<file path="config.mk">
export PLATFORM = asap7
export DESIGN_NAME = mac_accumulator_flat
export DESIGN_NICKNAME = d
export VERILOG_FILES = /design/src/rtl/mac_pkg.sv /design/src/rtl/mac_accumulator_if.sv /design/src/rtl/mac_accumulator_mult.sv /design/src/rtl/mac_accumulator.sv /design/src/flat_wrapper.sv
export SDC_FILE = /design/constraint.sdc
export NUM_CORES = 1
export LEC_CHECK = 0
export BUFFER_PORTS_ARGS = -buffer_cell BUFx2_ASAP7_75t_R
export CAP_MARGIN = 5
export CELL_PAD_IN_SITES_DETAIL_PLACEMENT = 0
export CELL_PAD_IN_SITES_GLOBAL_PLACEMENT = 2
export CORE_MARGIN = 1
export CORE_UTILIZATION = 36
export CORNER = BC
export DETAILED_ROUTE_END_ITERATION = 10
export PLACE_DENSITY_LB_ADDON = 0.1
export SETUP_SLACK_MARGIN = 50.0
export SYNTH_ARGS = -nofsm -noshare
export SYNTH_HDL_FRONTEND = slang
export SYNTH_SLANG_ARGS = --single-unit
</file>
<file path="constraint.sdc">
# times in ps, capacitances in fF
create_clock -name clk -period 490 [get_ports clk]
set_clock_uncertainty 20 [all_clocks]
set_input_delay 98 -clock clk [delete_from_list [all_inputs] [get_ports clk]]
set_output_delay 98 -clock clk [all_outputs]
set_load 2 [all_outputs]
</file>
<file path="src/rtl/mac_pkg.sv">
// Shared types and widths for the multiply-accumulate stage.
package mac_pkg;

  typedef enum logic {
    ACCUM = 1'b0,
    HOLD  = 1'b1
  } state_t;

  localparam int unsigned CNT_W  = 8;
  localparam int unsigned PROD_W = 8;

endpackage

</file>
<file path="src/rtl/mac_accumulator_if.sv">
// Operand-in / result-out handshake bundle for mac_accumulator.
interface mac_accumulator_if
  import mac_pkg::*;
#(
  parameter int unsigned ACC_W = 16
);

  logic             in_valid;
  logic             in_ready;
  logic [3:0]       in_x;
  logic [3:0]       in_y;
  logic             in_last;
  logic             out_valid;
  logic             out_ready;
  logic [ACC_W-1:0] out_sum;
  logic [CNT_W-1:0] out_count;
  logic             out_ovf;

  modport master (
    output in_valid, in_x, in_y, in_last, out_ready,
    input  in_ready, out_valid, out_sum, out_count, out_ovf
  );

  modport slave (
    input  in_valid, in_x, in_y, in_last, out_ready,
    output in_ready, out_valid, out_sum, out_count, out_ovf
  );

endinterface

</file>
<file path="src/rtl/mac_accumulator_mult.sv">
// 4x4 unsigned array multiplier: sum of shifted partial-product rows.
module mac_accumulator_mult
  import mac_pkg::*;
(
  input  logic [3:0]        a,
  input  logic [3:0]        b,
  output logic [PROD_W-1:0] p
);

  always_comb begin
    p = '0;
    for (int unsigned i = 0; i < 4; i++) begin
      if (b[i]) p = p + (PROD_W'(a) << i);
    end
  end

endmodule

</file>
<file path="src/rtl/mac_accumulator.sv">
// Two-stage MAC: registered operand stage, then product accumulation into a
// held frame result (sum, beat count, sticky overflow) on a valid/ready output.
module mac_accumulator
  import mac_pkg::*;
#(
  parameter int unsigned ACC_W   = 16,
  parameter int unsigned MAX_LEN = 16
) (
  input  logic               clk,
  input  logic               rst,
  mac_accumulator_if.slave   bus
);

  localparam logic [CNT_W-1:0] LAST_IDX = CNT_W'(MAX_LEN - 1);

  logic [CNT_W-1:0]  in_cnt;
  logic [3:0]        s1_x;
  logic [3:0]        s1_y;
  logic              s1_valid;
  logic              s1_term;
  logic [ACC_W-1:0]  acc;
  logic [CNT_W-1:0]  cnt_acc;
  logic              ovf_acc;
  logic [ACC_W-1:0]  out_sum;
  logic [CNT_W-1:0]  out_count;
  logic              out_ovf;
  logic              out_valid;
  logic              in_ready;
  logic              accept;
  logic              term;
  logic              s2_term;
  logic [PROD_W-1:0] p;
  logic [ACC_W:0]    sum_ext;
  logic              carry;
  state_t            state;
  state_t            state_next;

  assign term     = bus.in_last | (in_cnt == LAST_IDX);
  // Stop taking beats once a terminal beat is in flight; this is what makes
  // an S2 stall unnecessary while the result is held.
  assign in_ready = ~out_valid & ~(s1_valid & s1_term);
  assign accept   = bus.in_valid & in_ready;
  assign s2_term  = s1_valid & s1_term;

  always_ff @(posedge clk) begin
    if (rst) begin
      s1_valid <= 1'b0;
      s1_term  <= 1'b0;
      s1_x     <= '0;
      s1_y     <= '0;
      in_cnt   <= '0;
    end else begin
      s1_valid <= accept;
      if (accept) begin
        s1_x    <= bus.in_x;
        s1_y    <= bus.in_y;
        s1_term <= term;
        in_cnt  <= term ? '0 : in_cnt + 1'b1;
      end
    end
  end

  mac_accumulator_mult u_mult (
    .a (s1_x),
    .b (s1_y),
    .p (p)
  );

  assign sum_ext = {1'b0, acc} + (ACC_W + 1)'(p);
  assign carry   = sum_ext[ACC_W];

  always_ff @(posedge clk) begin
    if (rst) begin
      acc       <= '0;
      cnt_acc   <= '0;
      ovf_acc   <= 1'b0;
      out_sum   <= '0;
      out_count <= '0;
      out_ovf   <= 1'b0;
    end else if (s1_valid) begin
      if (s1_term) begin
        out_sum   <= sum_ext[ACC_W-1:0];
        out_count <= cnt_acc + 1'b1;
        out_ovf   <= ovf_acc | carry;
        acc       <= '0;
        cnt_acc   <= '0;
        ovf_acc   <= 1'b0;
      end else begin
        acc       <= sum_ext[ACC_W-1:0];
        cnt_acc   <= cnt_acc + 1'b1;
        ovf_acc   <= ovf_acc | carry;
      end
    end
  end

  always_ff @(posedge clk) begin
    if (rst) state <= ACCUM;
    else     state <= state_next;
  end

  always_comb begin
    state_next = state;
    out_valid  = 1'b0;
    case (state)
      ACCUM: if (s2_term) state_next = HOLD;
      HOLD: begin
        out_valid = 1'b1;
        if (bus.out_ready) state_next = ACCUM;
      end
      default: state_next = ACCUM;
    endcase
  end

  assign bus.in_ready  = in_ready;
  assign bus.out_valid = out_valid;
  assign bus.out_sum   = out_sum;
  assign bus.out_count = out_count;
  assign bus.out_ovf   = out_ovf;

endmodule

</file>
<file path="src/flat_wrapper.sv">
// flat-port wrapper written by rule: the top's interface ports become plain ports
module mac_accumulator_flat import mac_pkg::*;
#(
  parameter int unsigned ACC_W   = 16,
  parameter int unsigned MAX_LEN = 16
)
  (clk, rst, bus_in_valid, bus_in_x, bus_in_y, bus_in_last, bus_out_ready, bus_in_ready, bus_out_valid, bus_out_sum, bus_out_count, bus_out_ovf);
  mac_accumulator_if #(.ACC_W(ACC_W)) bus_i ();
  input  logic clk;
  input  logic rst;
  input wire logic [$bits(bus_i.in_valid)-1:0] bus_in_valid;
  input wire logic [$bits(bus_i.in_x)-1:0] bus_in_x;
  input wire logic [$bits(bus_i.in_y)-1:0] bus_in_y;
  input wire logic [$bits(bus_i.in_last)-1:0] bus_in_last;
  input wire logic [$bits(bus_i.out_ready)-1:0] bus_out_ready;
  output wire logic [$bits(bus_i.in_ready)-1:0] bus_in_ready;
  output wire logic [$bits(bus_i.out_valid)-1:0] bus_out_valid;
  output wire logic [$bits(bus_i.out_sum)-1:0] bus_out_sum;
  output wire logic [$bits(bus_i.out_count)-1:0] bus_out_count;
  output wire logic [$bits(bus_i.out_ovf)-1:0] bus_out_ovf;
  assign bus_i.in_valid = bus_in_valid;
  assign bus_i.in_x = bus_in_x;
  assign bus_i.in_y = bus_in_y;
  assign bus_i.in_last = bus_in_last;
  assign bus_i.out_ready = bus_out_ready;
  assign bus_in_ready = bus_i.in_ready;
  assign bus_out_valid = bus_i.out_valid;
  assign bus_out_sum = bus_i.out_sum;
  assign bus_out_count = bus_i.out_count;
  assign bus_out_ovf = bus_i.out_ovf;
  mac_accumulator #(.ACC_W(ACC_W), .MAX_LEN(MAX_LEN)) u_core (.clk(clk), .rst(rst), .bus(bus_i));
endmodule
</file>
== Yosys cells after proc, flatten, opt, wreduce, memory -nomap -nowiden ==
Index checks and enable logic that the tools add are counted.

* Logic and storage cells: 40
* Register bits after elaboration: 69
* Bits of input ports: 13
* Output and inout bits: 27

* Equal/unequal tests: 1
* Bitwise gates (word level): 8
* Add/subtract/negate cells: 6
* Reductions and logical operators: 1
* Mux-type cells: 12

{| class="wikitable"
|+ Operators by type and width
! operator !! count
|-
| $mux W8 || 5
|-
| $add A16 B8 Y17 || 1
|-
| $add A8 B1 Y8 const B || 2
|-
| $mux W16 || 1
|-
| $add A8 B5 Y8 || 1
|-
| $add A8 B6 Y8 || 1
|-
| $add A8 B7 Y8 || 1
|-
| $eq A8 B4 Y1 const B || 1
|-
| $mux W1 || 4
|-
| $mux W4 || 1
|-
| $and A1 B1 Y1 || 3
|-
| $not A1 Y1 || 3
|-
| $or A1 B1 Y1 || 2
|-
| $pmux W1 S2 || 1
|-
| $reduce_and A2 Y1 || 1
|}

== Depth between registers and ports, before layout ==
Gate-level depths: netlist of run 1.

* Depth after elaboration: 10
* Depth in mapped cells: 22
* Gate-level depth less buffers: 21

== Hierarchy ==
Synthesis of run 1 repeated with hierarchy kept, for this count alone.

* Cell total of the unflattened synthesis: 515
* Area total of the unflattened synthesis: 63.467 um^2

{| class="wikitable"
|+ By module, submodules not included
! module !! instances !! seq. area each (um^2) !! area each (um^2) !! cells an instance
|-
| mac_accumulator || 1 || 20.120 || 53.771 || 422
|-
| mac_accumulator_mult || 1 || 0.000 || 9.696 || 93
|}

== Worst setup path after synthesis of run 1 ==
No wires, ideal clock.

* Path kind: register to register
* Start: register u_core.s1_y[0]
* End: register u_core.acc[12]
* Arrival: 526.0 ps
* Setup time: 15.1 ps
* Buffers on the path: 1
* Clock period less this slack: 561.1 ps
* Stages on the path, launching flop included: 22
* Required time: 454.9 ps
* Setup slack: -71.1 ps
* Cells stage by stage: DFFHQNx1 > BUFx2 > NOR2x1 > AND3x1 > AO21x1 > AOI22x1 > OA21x2 > FAx1 > INVx1 > FAx1 > AND2x2 > AO21x1 > FAx1 > FAx1 > NOR2x1 > AO21x1 > FAx1 > INVx1 > MAJx2 > AOI211x1 > AND5x1 > OA31x2

* Word-level cells in the longest chain between the ends: 9

{| class="wikitable"
|+ Ends and longest elaborated chain
! element !! line !! RTL
|-
| start, declared || mac_accumulator.sv:18 || <nowiki>logic [3:0] s1_y;</nowiki>
|-
| start signal, assigned || mac_accumulator.sv:56 || <nowiki>s1_y <= bus.in_y;</nowiki>
|-
| $mux W4 (*) || mac_accumulator_mult.sv:13 || <nowiki>if (b[i]) p = p + (PROD_W'(a) << i);</nowiki>
|-
| $add A8 B5 Y8 || mac_accumulator_mult.sv:13 ||
|-
| $mux W8 (*) || mac_accumulator_mult.sv:13 ||
|-
| $add A8 B6 Y8 || mac_accumulator_mult.sv:13 ||
|-
| $mux W8 (*) || mac_accumulator_mult.sv:13 ||
|-
| $add A8 B7 Y8 || mac_accumulator_mult.sv:13 ||
|-
| $mux W8 (*) || mac_accumulator_mult.sv:13 ||
|-
| $add A16 B8 Y17 (*) || mac_accumulator.sv:69 || <nowiki>assign sum_ext = {1'b0, acc} + (ACC_W + 1)'(p);</nowiki>
|-
| $mux W16 (*) || mac_accumulator.sv:81 || <nowiki>if (s1_term) begin</nowiki>
|-
| end signal, assigned || mac_accumulator.sv:89 || <nowiki>acc <= sum_ext[ACC_W-1:0];</nowiki>
|-
| end, declared || mac_accumulator.sv:21 || <nowiki>logic [ACC_W-1:0] acc;</nowiki>
|}

Every way passes the cells marked *; elsewhere a longest branch is shown, timed or not.
A chain may end at the register's enable or synchronous reset.

== Final worst setup path of run 1 ==
* Start: register u_core.s1_x[0]
* End: register u_core.acc[15]

* Word-level cells in the longest chain between the ends: 9

{| class="wikitable"
|+ Ends and longest elaborated chain
! element !! line !! RTL
|-
| start, declared || mac_accumulator.sv:17 || <nowiki>logic [3:0] s1_x;</nowiki>
|-
| start signal, assigned || mac_accumulator.sv:55 || <nowiki>s1_x <= bus.in_x;</nowiki>
|-
| $mux W4 || mac_accumulator_mult.sv:13 ||
|-
| $add A8 B5 Y8 || mac_accumulator_mult.sv:13 ||
|-
| $mux W8 || mac_accumulator_mult.sv:13 ||
|-
| $add A8 B6 Y8 || mac_accumulator_mult.sv:13 ||
|-
| $mux W8 || mac_accumulator_mult.sv:13 ||
|-
| $add A8 B7 Y8 || mac_accumulator_mult.sv:13 ||
|-
| $mux W8 (*) || mac_accumulator_mult.sv:13 ||
|-
| $add A16 B8 Y17 (*) || mac_accumulator.sv:69 ||
|-
| $mux W16 (*) || mac_accumulator.sv:81 ||
|}

Marks and branches as above.

==> results of run 1 <==
==> worst min path at each step <==
stage / start / end / slack (ps) / depth (start not counted)
2_1_floorplan: u_core.bus.out_sum[3] / u_core.bus.out_sum[3] / 14 / 1
3_3_place_gp: u_core.bus.out_sum[6] / u_core.bus.out_sum[6] / 16 / 1
3_5_place_dp: u_core.bus.out_sum[6] / u_core.bus.out_sum[6] / 16 / 1
4_1_cts: u_core.bus.out_sum[6] / u_core.bus.out_sum[6] / 16 / 1
5_1_grt: u_core.bus.out_sum[7] / u_core.bus.out_sum[7] / 16 / 1
6_report: u_core.bus.out_sum[4] / u_core.bus.out_sum[4] / 16 / 1
==> cells in the mapped netlist, drive strengths merged (10+ instances only) <==
| cell | count |
|---|---|
| OA211 | 13 |
| AND3 | 16 |
| OR2 | 10 |
| AO32 | 17 |
| AND2 | 25 |
| NAND2 | 20 |
| INV | 66 |
| OR3 | 27 |
| AO21 | 25 |
| AO22 | 11 |
| DFFHQN | 69 |
| FA | 10 |
| NOR2 | 19 |
| BUF | 31 |
==> power breakdown <==
part           internal [µW]  leakage [µW]  total, µW  switching, µW
Sequential               218        0.0114        224           6.09
Combinational           35.2        0.0289       74.4           39.2
Clock                   62.6       0.00104        139           75.9
Total                    316        0.0413        437            121
==> worst max-delay path, cell delays in order (launching register included) <==
cell	delay, ps
DFFHQNx1	45
BUFx3	20
NOR2x2	8
AND3x1	18
AO21x1	13
AOI22x1	8
OA21x2	21
FAx1	16
INVx1	12
FAx1	45
AND2x2	19
AO21x2	21
FAx1	23
FAx1	47
NOR2x1	11
AO21x1	21
FAx1	22
BUFx3	20
FAx1	18
MAJx2	24
OR3x1	20
XNOR2x2	21
AO32x1	17
==> registers in the layout (all words and copies together) (netlist names) <==
register and cells:
u_core.acc 16, u_core.bus.out_sum 16, u_core.bus.out_count 8, u_core.cnt_acc 8, u_core.in_cnt 8, u_core.s1_x 4, u_core.s1_y 4, u_core.bus.out_ovf 1
u_core.ovf_acc 1, u_core.s1_term 1, u_core.s1_valid 1, u_core.state 1
==> stage by stage <==
step	setup slack [ps]	power, µW	cell area, µm²
2_1_floorplan	-59.2	290	56.9
3_3_place_gp	-40.2	303	62.8
3_5_place_dp	-45.5	303	62.8
4_1_cts	-30.9	440	64.6
5_1_grt	-48.6	451	65.8
6_report	-29.1	437	65.8
==> kinds of logic after synthesis <==
| logic type | count (synthesis) | synth area share, % |
|---|---|---|
| DFF | 69 | 35.6 |
| AOI/OAI and AO/OA | 118 | 26.2 |
| xor gates and xnor gates | 10 | 2.83 |
| adders and majority gates | 12 | 4.07 |
| and+or+nand+nor | 133 | 21.7 |
| buffers and inverters | 97 | 9.59 |
==> what timing repair did <==
item | CTS | global route
pin swaps | 19 | 9
endpoints found under the setup margin | 24 | 25
endpoints found under the hold margin | 0 | 0
cloned | 0 | 1
setup buffers | 3 | 3
resized for setup | 1 | 8
==> routing by layer <==
metal | part of all wire (%) | wire [µm] | track usage (%)
M4 | 6.9 | 79 | 2.40
M2 | 41 | 465 | 15.0
M5 | 2.3 | 26 | 2.09
M3 | 50 | 571 | 13.8
M7 | 0 | 0 | 0
M6 | 0 | 0 | 0
==> layout make-up <==
type,count,area (µm²)
fill,815,89.2
multi-input combinational,274,31.9
sequential,69,20.1
timing repair buffer,79,6.63
inverter,66,2.95
tap,92,2.68
clock buffer,15,1.40
clock inverter,1,0.0729
==> reports/metrics.yaml, run 1 <==
worst_setup_path:
  worst_r2r_endpoint: "u_core.acc[15]"
  worstRegToRegCells: 22
  worst-endpoint-required_ps: 509
  cp-startpoint: "u_core.s1_x[0]"
  r2r_slack_ps: -29
  endpoint: "u_core.acc[15]"
  crit_type: "flip-flop to flip-flop"
  crit_fanout: 5
  end_kind: "flip-flop"
  cp.arrival_ps: 538
  crit_path_start_kind: "flip-flop"
  r2r_start: "u_core.s1_x[0]"
clock_network:
  clockBufferDepth: 2
  htree_levels: 3
  cts_tree: "built"
  cts_buffers: 9
  cts.clk_slew.worst_paths_ps: 16
  clk_latency_ps: 47
  cts_sinks: 69
  root_buffer: "BUFx4"
  cts_hold_buf: 0
yosys:
  syn_area_um2: 56.6
  synth_area_leader_cell: "DFFHQNx1"
  async_reset_ff_share_pct: 0
  syn_inst: 439
  syn_area_per_cell_um2: 0.129
  synth_top_area_share_pct: 35.6
  ys.flop_type: "DFFHQNx1"
  synth_cell_types: 38
  ys_ff_latch: 69
  syn-num-nets: 462
  seq_area_frac_synth_pct: 35.6
  yosys-top-cells-area: "DFFHQNx1 (36%), INVx1 (5.0%), OR3x1 (4.2%)"
  ys_warn_count: 1
timing:
  rsz0062_at_grt: "true"
  setup_violations: 22
  setup_slack_ps: -29.1
  finalSetupTns_ps: -403
  min_period_ps: 519
  tightestPinTransition_ps: 113
  slew-limit-headroom_pct: 64.8
  timing.final.crit_share_pct: 106
  fmax_mhz: 1930
  whs_ps: 15.8
  slew_violations: 0
  report.final.hold_viol_count: 0
detailed_routing:
  vias: 3960
  drt-initial-drc-count: 104
  postRouteWirelength_um: 1140
  first_pass_iters: 4
  wl_per_cell_um: 1.92
  antenna_left: 0
  viasPerCell: 6.64
  drc: 0
power_and_ir_drop:
  peakVddDrop_v: 0.00140
  p_leak_uw: 0.0413
  pwr_density_cell_mw_per_mm2: 6650
global_routing:
  grt_pass1_vias: 3711
  grt_overflow: 0
  grt.total_usage_pct: 6.84
  grt_max_degree: 24
  grt_pass1_wl_um: 1830
finish:
  fin_util_pct: 42.5
  n_antenna_cell: 0
  final_cell_mix: "DFFHQNx1 (67), INVx1 (63), BUFx2 (44), BUFx3 (35), OR3x1 (27)"
  syn_to_final_growth_pct: 16.2
  drive_above_1_share_pct: 37.5
  final_cells: 596
  layout.nets: 522
  layout_commonest_cell: "DFFHQNx1"
status:
  violations: "negative setup slack"
  status: "complete, but fails checks"
floorplanning:
  die_y_um: 14.5
  initial_core_util_pct: 36.5
  die_w_um: 14.5
  core_um2: 155
  dieArea_um2: 211
  ios: 40
  rows: 46
placement:
  io_buffer_count: 39
  hpwl_um: 808
  place.gp.congestion: 0.535
  placed_cells: 573
hold_path:
  min_path_type: "flip-flop to flip-flop"
flow_run:
  maxCapViolations: 0
Note: power is estimated with default switching activity, not from simulation.
==> run 2, diff against run 1 <==
Settings changed: BUFFER_PORTS_ARGS -buffer_cell BUFx2_ASAP7_75t_R to unset, CORE_UTILIZATION 36 to 38, DONT_BUFFER_PORTS set to 1.
==> reports/metrics.yaml, run 2 (synthesis results as in run 1) <==
power_and_ir_drop:
  pwr_density_cell_mw_per_mm2: 6990  # +5.1%
  p_leak_uw: 0.0388  # -6.2%
  combPwrFrac_pct: 16.0  # -1.0 points
  power_frac_clock_pct: 32.4  # +0.7 points
  peakVddDrop_v: 0.00139  # -0.61%
  pwr-share-seq_pct: 51.7  # +0.4 points
  switchingPower_uw: 118  # -2.3%
  p_int_uw: 316  # about the same
  swShare_pct: 27.3  # -0.45 points
floorplanning:
  core_um2: 144  # -6.8%
  die_y_um: 14.2  # -2.3%
  rows: 44  # -4.3%
  initial_core_util_pct: 39.2  # +2.7 points
  die_w_um: 14.2  # -2.3%
  dieArea_um2: 202  # -4.6%
  ios: 40  # unchanged
clock_network:
  root_buffer: "BUFx4"
  cts_buffers: 9  # unchanged
  cts_hold_buf: 0  # unchanged
  htree_levels: 3  # unchanged
  clk_latency_ps: 47  # about the same
  clockBufferDepth: 2  # unchanged
  cts.clk_slew.worst_paths_ps: 17  # about the same
  cts_tree: "built"
  cts_sinks: 69  # unchanged
hold_path:
  min_path_type: "flip-flop to flip-flop"
global_routing:
  use_m3_pct: 13.8  # +0.028 points
  grt.total_usage_pct: 7.13  # +0.29 points
  use_m4_pct: 2.99  # +0.58 points
  grt_overflow: 0  # unchanged
  grt_pass1_vias: 3623  # -2.4%
  busiest_layer: "M2"
  grt_max_degree: 32  # +33%
  use_m2_pct: 16.0  # +1.0 points
  grt_pass1_wl_um: 1800  # -1.6%
detailed_routing:
  postRouteWirelength_um: 1120  # -2.0%
  drt-initial-drc-count: 84  # -19%
  antenna_left: 0  # unchanged
  viasPerCell: 6.97  # +4.9%
  first_pass_iters: 4  # unchanged
  drc: 0  # unchanged
  wl_per_cell_um: 2.03  # +5.6%
  vias: 3853  # -2.7%
finish:
  drive_above_1_share_pct: 31.4  # -6.1 points
  fillers: 744  # -8.7%
  ff_latch_area_um2: 20.1  # unchanged
  fin_area_um2: 62.2  # -5.4%
  layout.nets: 483  # -7.5%
  final_cell_mix: "DFFHQNx1 (67), INVx1 (63), BUFx3 (37), OR3x1 (27)"
  syn_to_final_growth_pct: 9.92
  layout_commonest_cell: "DFFHQNx1"
  n_antenna_cell: 0  # unchanged
  multi_input_area_um2: 31.3  # -1.7%
  reg_top3: "u_core.acc: 16 flops, u_core.bus.out_sum: 16 flops"
placement:
  place_area_um2: 59.9  # -4.7%
  io_buffer_count: 0  # -100%
  place.gp.congestion: 0.537  # +0.41%
  dpl_worst_slack_ps: -39.8  # +5.68 ps
  hpwl_um: 788  # -2.5%
flow_run:
  maxCapViolations: 0  # unchanged
worst_setup_path:
  crit_type: "flip-flop to flip-flop"
  crit_path_start_kind: "flip-flop"
  cp.arrival_ps: 535  # -3 ps
  end_kind: "flip-flop"
  crit_fanout: 7  # +2
  worst-endpoint-required_ps: 509  # about the same
timing:
  report.final.hold_viol_count: 0  # unchanged
  finalSetupTns_ps: -355  # +48.6 ps
  setup_violations: 20  # -9.1%
  slew_violations: 0  # unchanged
  fmax_mhz: 1940  # +0.64%
  setup_slack_ps: -25.8  # +3.30 ps
  timing.final.crit_share_pct: 105  # -0.67 points
  tightestPinTransition_ps: 145  # +32.7 ps
  rsz0062_at_grt: "true"
  min_period_ps: 516  # -3.30 ps
  slew-limit-headroom_pct: 54.6  # -10 points
status:
  status: "complete, but fails checks"
  violations: "negative setup slack"
## run 2: cell types whose count changed in the layout (fill, tap and decap cells not counted)
cell	change
BUFx3	+2
BUFx2	-40
AO21x2	-1
BUFx4f	+1
AND5x2	-3
BUFx6f	-2
AO21x1	+1
AND5x1	+3
## run 2: path summary, 6_finish.rpt
kind                            cells after the start                  start                endpoint  slack [ps]
worst min register to register                      1  u_core.bus.out_sum[4]   u_core.bus.out_sum[4]          16
worst max-delay path                               22         u_core.s1_x[0]  u_core.bus.out_sum[11]         -26
worst min-delay path                                1  u_core.bus.out_sum[4]   u_core.bus.out_sum[4]          16
worst max register to register                     22         u_core.s1_x[0]  u_core.bus.out_sum[11]         -26
## run 2: layout make-up
cell class                      count  area share (%)
Clock buffer                       15            2.32
Clock inverter                      1           0.117
Inverter                           66            4.74
Multi-Input combinational cell    274            50.4
Sequential cell                    69            32.4
Tap cell                           88            4.13
Timing Repair Buffer               40            5.91
## run 2: power by group through the flow
stage / combinational, µW / clock [µW] / sequential [µW]
2_1_floorplan: 59.2 / 0 / 231
3_3_place_gp: 66.6 / 0 / 232
3_5_place_dp: 66.6 / 0 / 232
4_1_cts: 68.6 / 144 / 224
5_1_grt: 73.0 / 150 / 225
6_report: 69.3 / 141 / 224
## run 2: critical path, stage by stage, from the launching register on
cell and delay [ps]:
DFFHQNx1 44, BUFx3 19, NOR2x2 8, AND3x1 18, AO21x1 13, AOI22x1 8
OA21x2 21, FAx1 15, INVx1 12, FAx1 45, AND2x2 19, AO21x1 20
FAx1 24, FAx1 41, NOR2x1 13, AO21x1 21, FAx1 21, INVx1 11
MAJx2 24, AOI211x1 29, BUFx3 25, AO31x2 16, AO32x1 17
## run 2: through the flow
step,instances,hold WS (ps),utilization [%],power (µW)
2_1_floorplan,439,14.4,-,290
3_3_place_gp,530,15.5,41.5,299
3_5_place_dp,530,15.8,41.5,299
4_1_cts,550,15.9,42.9,437
5_1_grt,553,17.1,43.1,448
6_report,553,16.0,43.1,435
## run 2: repair_timing
action                                  4_1_cts  5_1_grt
gates cloned                                  1        0
resized for setup                             0        2
setup buffers                                 3        3
pin swaps                                    16       12
endpoints found under the setup margin       24       25
## run 2: per-layer routing
| metal | routed length, µm | share of wire (%) | vias to the layer above |
|---|---|---|---|
| M2 | 475 | 42 | 2156 |
| M7 | 0 | 0 | - |
| M3 | 534 | 48 | 140 |
| M4 | 84 | 7.5 | 25 |
| M6 | 0 | 0 | 0 |
| M5 | 25 | 2.2 | 0 |
| M1 | - | - | 1532 |
==> run 3, diff against run 2 <==
--- a/config.mk
+++ b/config.mk
@@ -15,4 +15,5 @@
 export DONT_BUFFER_PORTS = 1
 export PLACE_DENSITY_LB_ADDON = 0.1
+export RECOVER_POWER = 50
 export SETUP_SLACK_MARGIN = 50.0
 export SYNTH_ARGS = -nofsm -noshare
--- a/constraint.sdc
+++ b/constraint.sdc
@@ -4,3 +4,3 @@
 set_input_delay 98 -clock clk [delete_from_list [all_inputs] [get_ports clk]]
 set_output_delay 98 -clock clk [all_outputs]
-set_load 2 [all_outputs]
+set_load 0.5 [all_outputs]
==> reports/metrics.yaml, run 3 (synthesis results as in run 1) <==
timing:
  fmax_mhz: 1940  # about the same
  report.final.hold_viol_count: 0  # unchanged
  min_period_ps: 516  # +0.00370 ps
  slew-limit-headroom_pct: 54.6  # unchanged
  setup_violations: 20  # unchanged
  tightestPinTransition_ps: 145  # unchanged
  slew_violations: 0  # unchanged
  rsz0062_at_grt: "true"
  timing.final.crit_share_pct: 105  # about the same
  whs_ps: 16.0  # unchanged
  setup_slack_ps: -25.8  # -0.00370 ps
clock_network:
  clockBufferDepth: 2  # unchanged
  clk_latency_ps: 47  # about the same
  cts_tree: "built"
  cts_sinks: 69  # unchanged
  cts.clk_slew.worst_paths_ps: 17  # about the same
  cts_buffers: 9  # unchanged
  root_buffer: "BUFx4"
  htree_levels: 3  # unchanged
global_routing:
  grt_pass1_vias: 3623  # unchanged
  grt_overflow: 0  # unchanged
  grt_max_degree: 32  # unchanged
  grt.total_usage_pct: 7.13  # unchanged
  grt_pass1_wl_um: 1800  # unchanged
floorplanning:
  initial_core_util_pct: 39.2  # unchanged
  ios: 40  # unchanged
  die_y_um: 14.2  # unchanged
  dieArea_um2: 202  # unchanged
  die_w_um: 14.2  # unchanged
  rows: 44  # unchanged
  core_um2: 144  # unchanged
detailed_routing:
  drt-initial-drc-count: 84  # unchanged
  first_pass_iters: 4  # unchanged
  vias: 3853  # unchanged
  antenna_left: 0  # unchanged
  wl_m2_um: 475  # unchanged
  m3_length_um: 534  # unchanged
  wl_per_cell_um: 2.03  # unchanged
  wl_m4_um: 84  # unchanged
  viasPerCell: 6.97  # unchanged
  drc: 0  # unchanged
  postRouteWirelength_um: 1120  # unchanged
status:
  status: "complete, but fails checks"
  violations: "negative setup slack"
worst_setup_path:
  crit_path_top_delay_cell: "FAx1"
  cp_common_cell: "FAx1"
  crit_chain: "BUFx3, NOR2x2, AND3x1, AO21x1, AOI22x1, OA21x2, FAx1, INVx1, FAx1, AND2x2, AO21x1, FAx1, FAx1, NOR2x1, AO21x1, FAx1, INVx1, MAJx2, AOI211x1, BUFx3, AO31x2, AO32x1"
  end_kind: "flip-flop"
  crit_path_start_kind: "flip-flop"
  crit_fanout: 7  # unchanged
  path_delay_family: "adder cells"
  crit_type: "flip-flop to flip-flop"
  critPathBufInv: 4  # unchanged
  max_stage_delay_ps: 45  # about the same
  worst-endpoint-required_ps: 509  # about the same
  cp.arrival_ps: 535  # about the same
finish:
  layout.nets: 483  # unchanged
  reg_top3: "u_core.acc: 16 flops, u_core.bus.out_sum: 16 flops"
  fillers: 745  # +0.13%
  final_cell_mix: "DFFHQNx1 (67), INVx1 (63), BUFx3 (35), OR3x1 (27)"
  drive_above_1_share_pct: 31.4  # unchanged
  layout_commonest_cell: "DFFHQNx1"
  final_cells: 553  # unchanged
  n_antenna_cell: 0  # unchanged
  syn_to_final_growth_pct: 9.87  # about the same
hold_path:
  min_path_type: "flip-flop to flip-flop"
placement:
  placed_cells: 530  # unchanged
  dpl_worst_slack_ps: -39.8  # unchanged
  place.gp.congestion: 0.537  # unchanged
  io_buffer_count: 0  # unchanged
  hpwl_um: 788  # unchanged
power_and_ir_drop:
  peakVddDrop_v: 0.00139  # about the same
  p_leak_uw: 0.0387  # -0.14%
  pwr_density_cell_mw_per_mm2: 6980  # about the same
flow_run:
  maxCapViolations: 0  # unchanged
run 3: path summary, 6_finish.rpt:
kind,slack [ps],end,from,depth (start not counted)
hold reg to reg,16,u_core.bus.out_sum[4],u_core.bus.out_sum[4],1
setup reg to reg,-26,u_core.bus.out_sum[11],u_core.s1_x[0],22
setup / recovery,-26,u_core.bus.out_sum[11],u_core.s1_x[0],22
hold / removal,16,u_core.bus.out_sum[4],u_core.bus.out_sum[4],1
run 3: what timing repair did:
item / in CTS / in global routing
setup buffers: 3 / 3
setup endpoints to repair: 24 / 25
resized for setup: 0 / 2
cloned: 1 / 0
hold buffers: 0 / 0
pin swaps: 16 / 12
run 3: stage by stage:
step / total power [µW] / cell area (µm²) / TNS [ps] / utilization (%)
after floorplan: 289 / 56.9 / -752 / -
after global routing: 447 / 62.2 / -787 / 43.1
final: 434 / 62.2 / -355 / 43.1
after global placement: 298 / 59.9 / -584 / 41.5
after CTS: 436 / 61.9 / -435 / 42.9
after detailed placement: 298 / 59.9 / -668 / 41.5
run 3: metal layers:
layer	GRT usage [%]	part of all wire, %	up-vias
M7	0	0	-
M6	0	0	0
M5	1.97	2.2	0
M4	2.99	7.5	25
M3	13.8	48	140
M2	16.0	42	2156
M1	-	-	1532
run 3: layout make-up:
cell class / count / area (µm²) / area share [%]
Sequential cell: 69 / 20.1 / 32.4
Inverter: 66 / 2.95 / 4.74
Clock inverter: 1 / 0.0729 / 0.117
Timing Repair Buffer: 40 / 3.65 / 5.86
Tap cell: 88 / 2.57 / 4.13
Multi-Input combinational cell: 274 / 31.3 / 50.4
Clock buffer: 15 / 1.44 / 2.32
run 3: where the power goes:
part | internal (µW) | switching (µW)
combinational | 32.7 | 36.1
clock | 64.9 | 75.9
sequential | 218 | 6.11
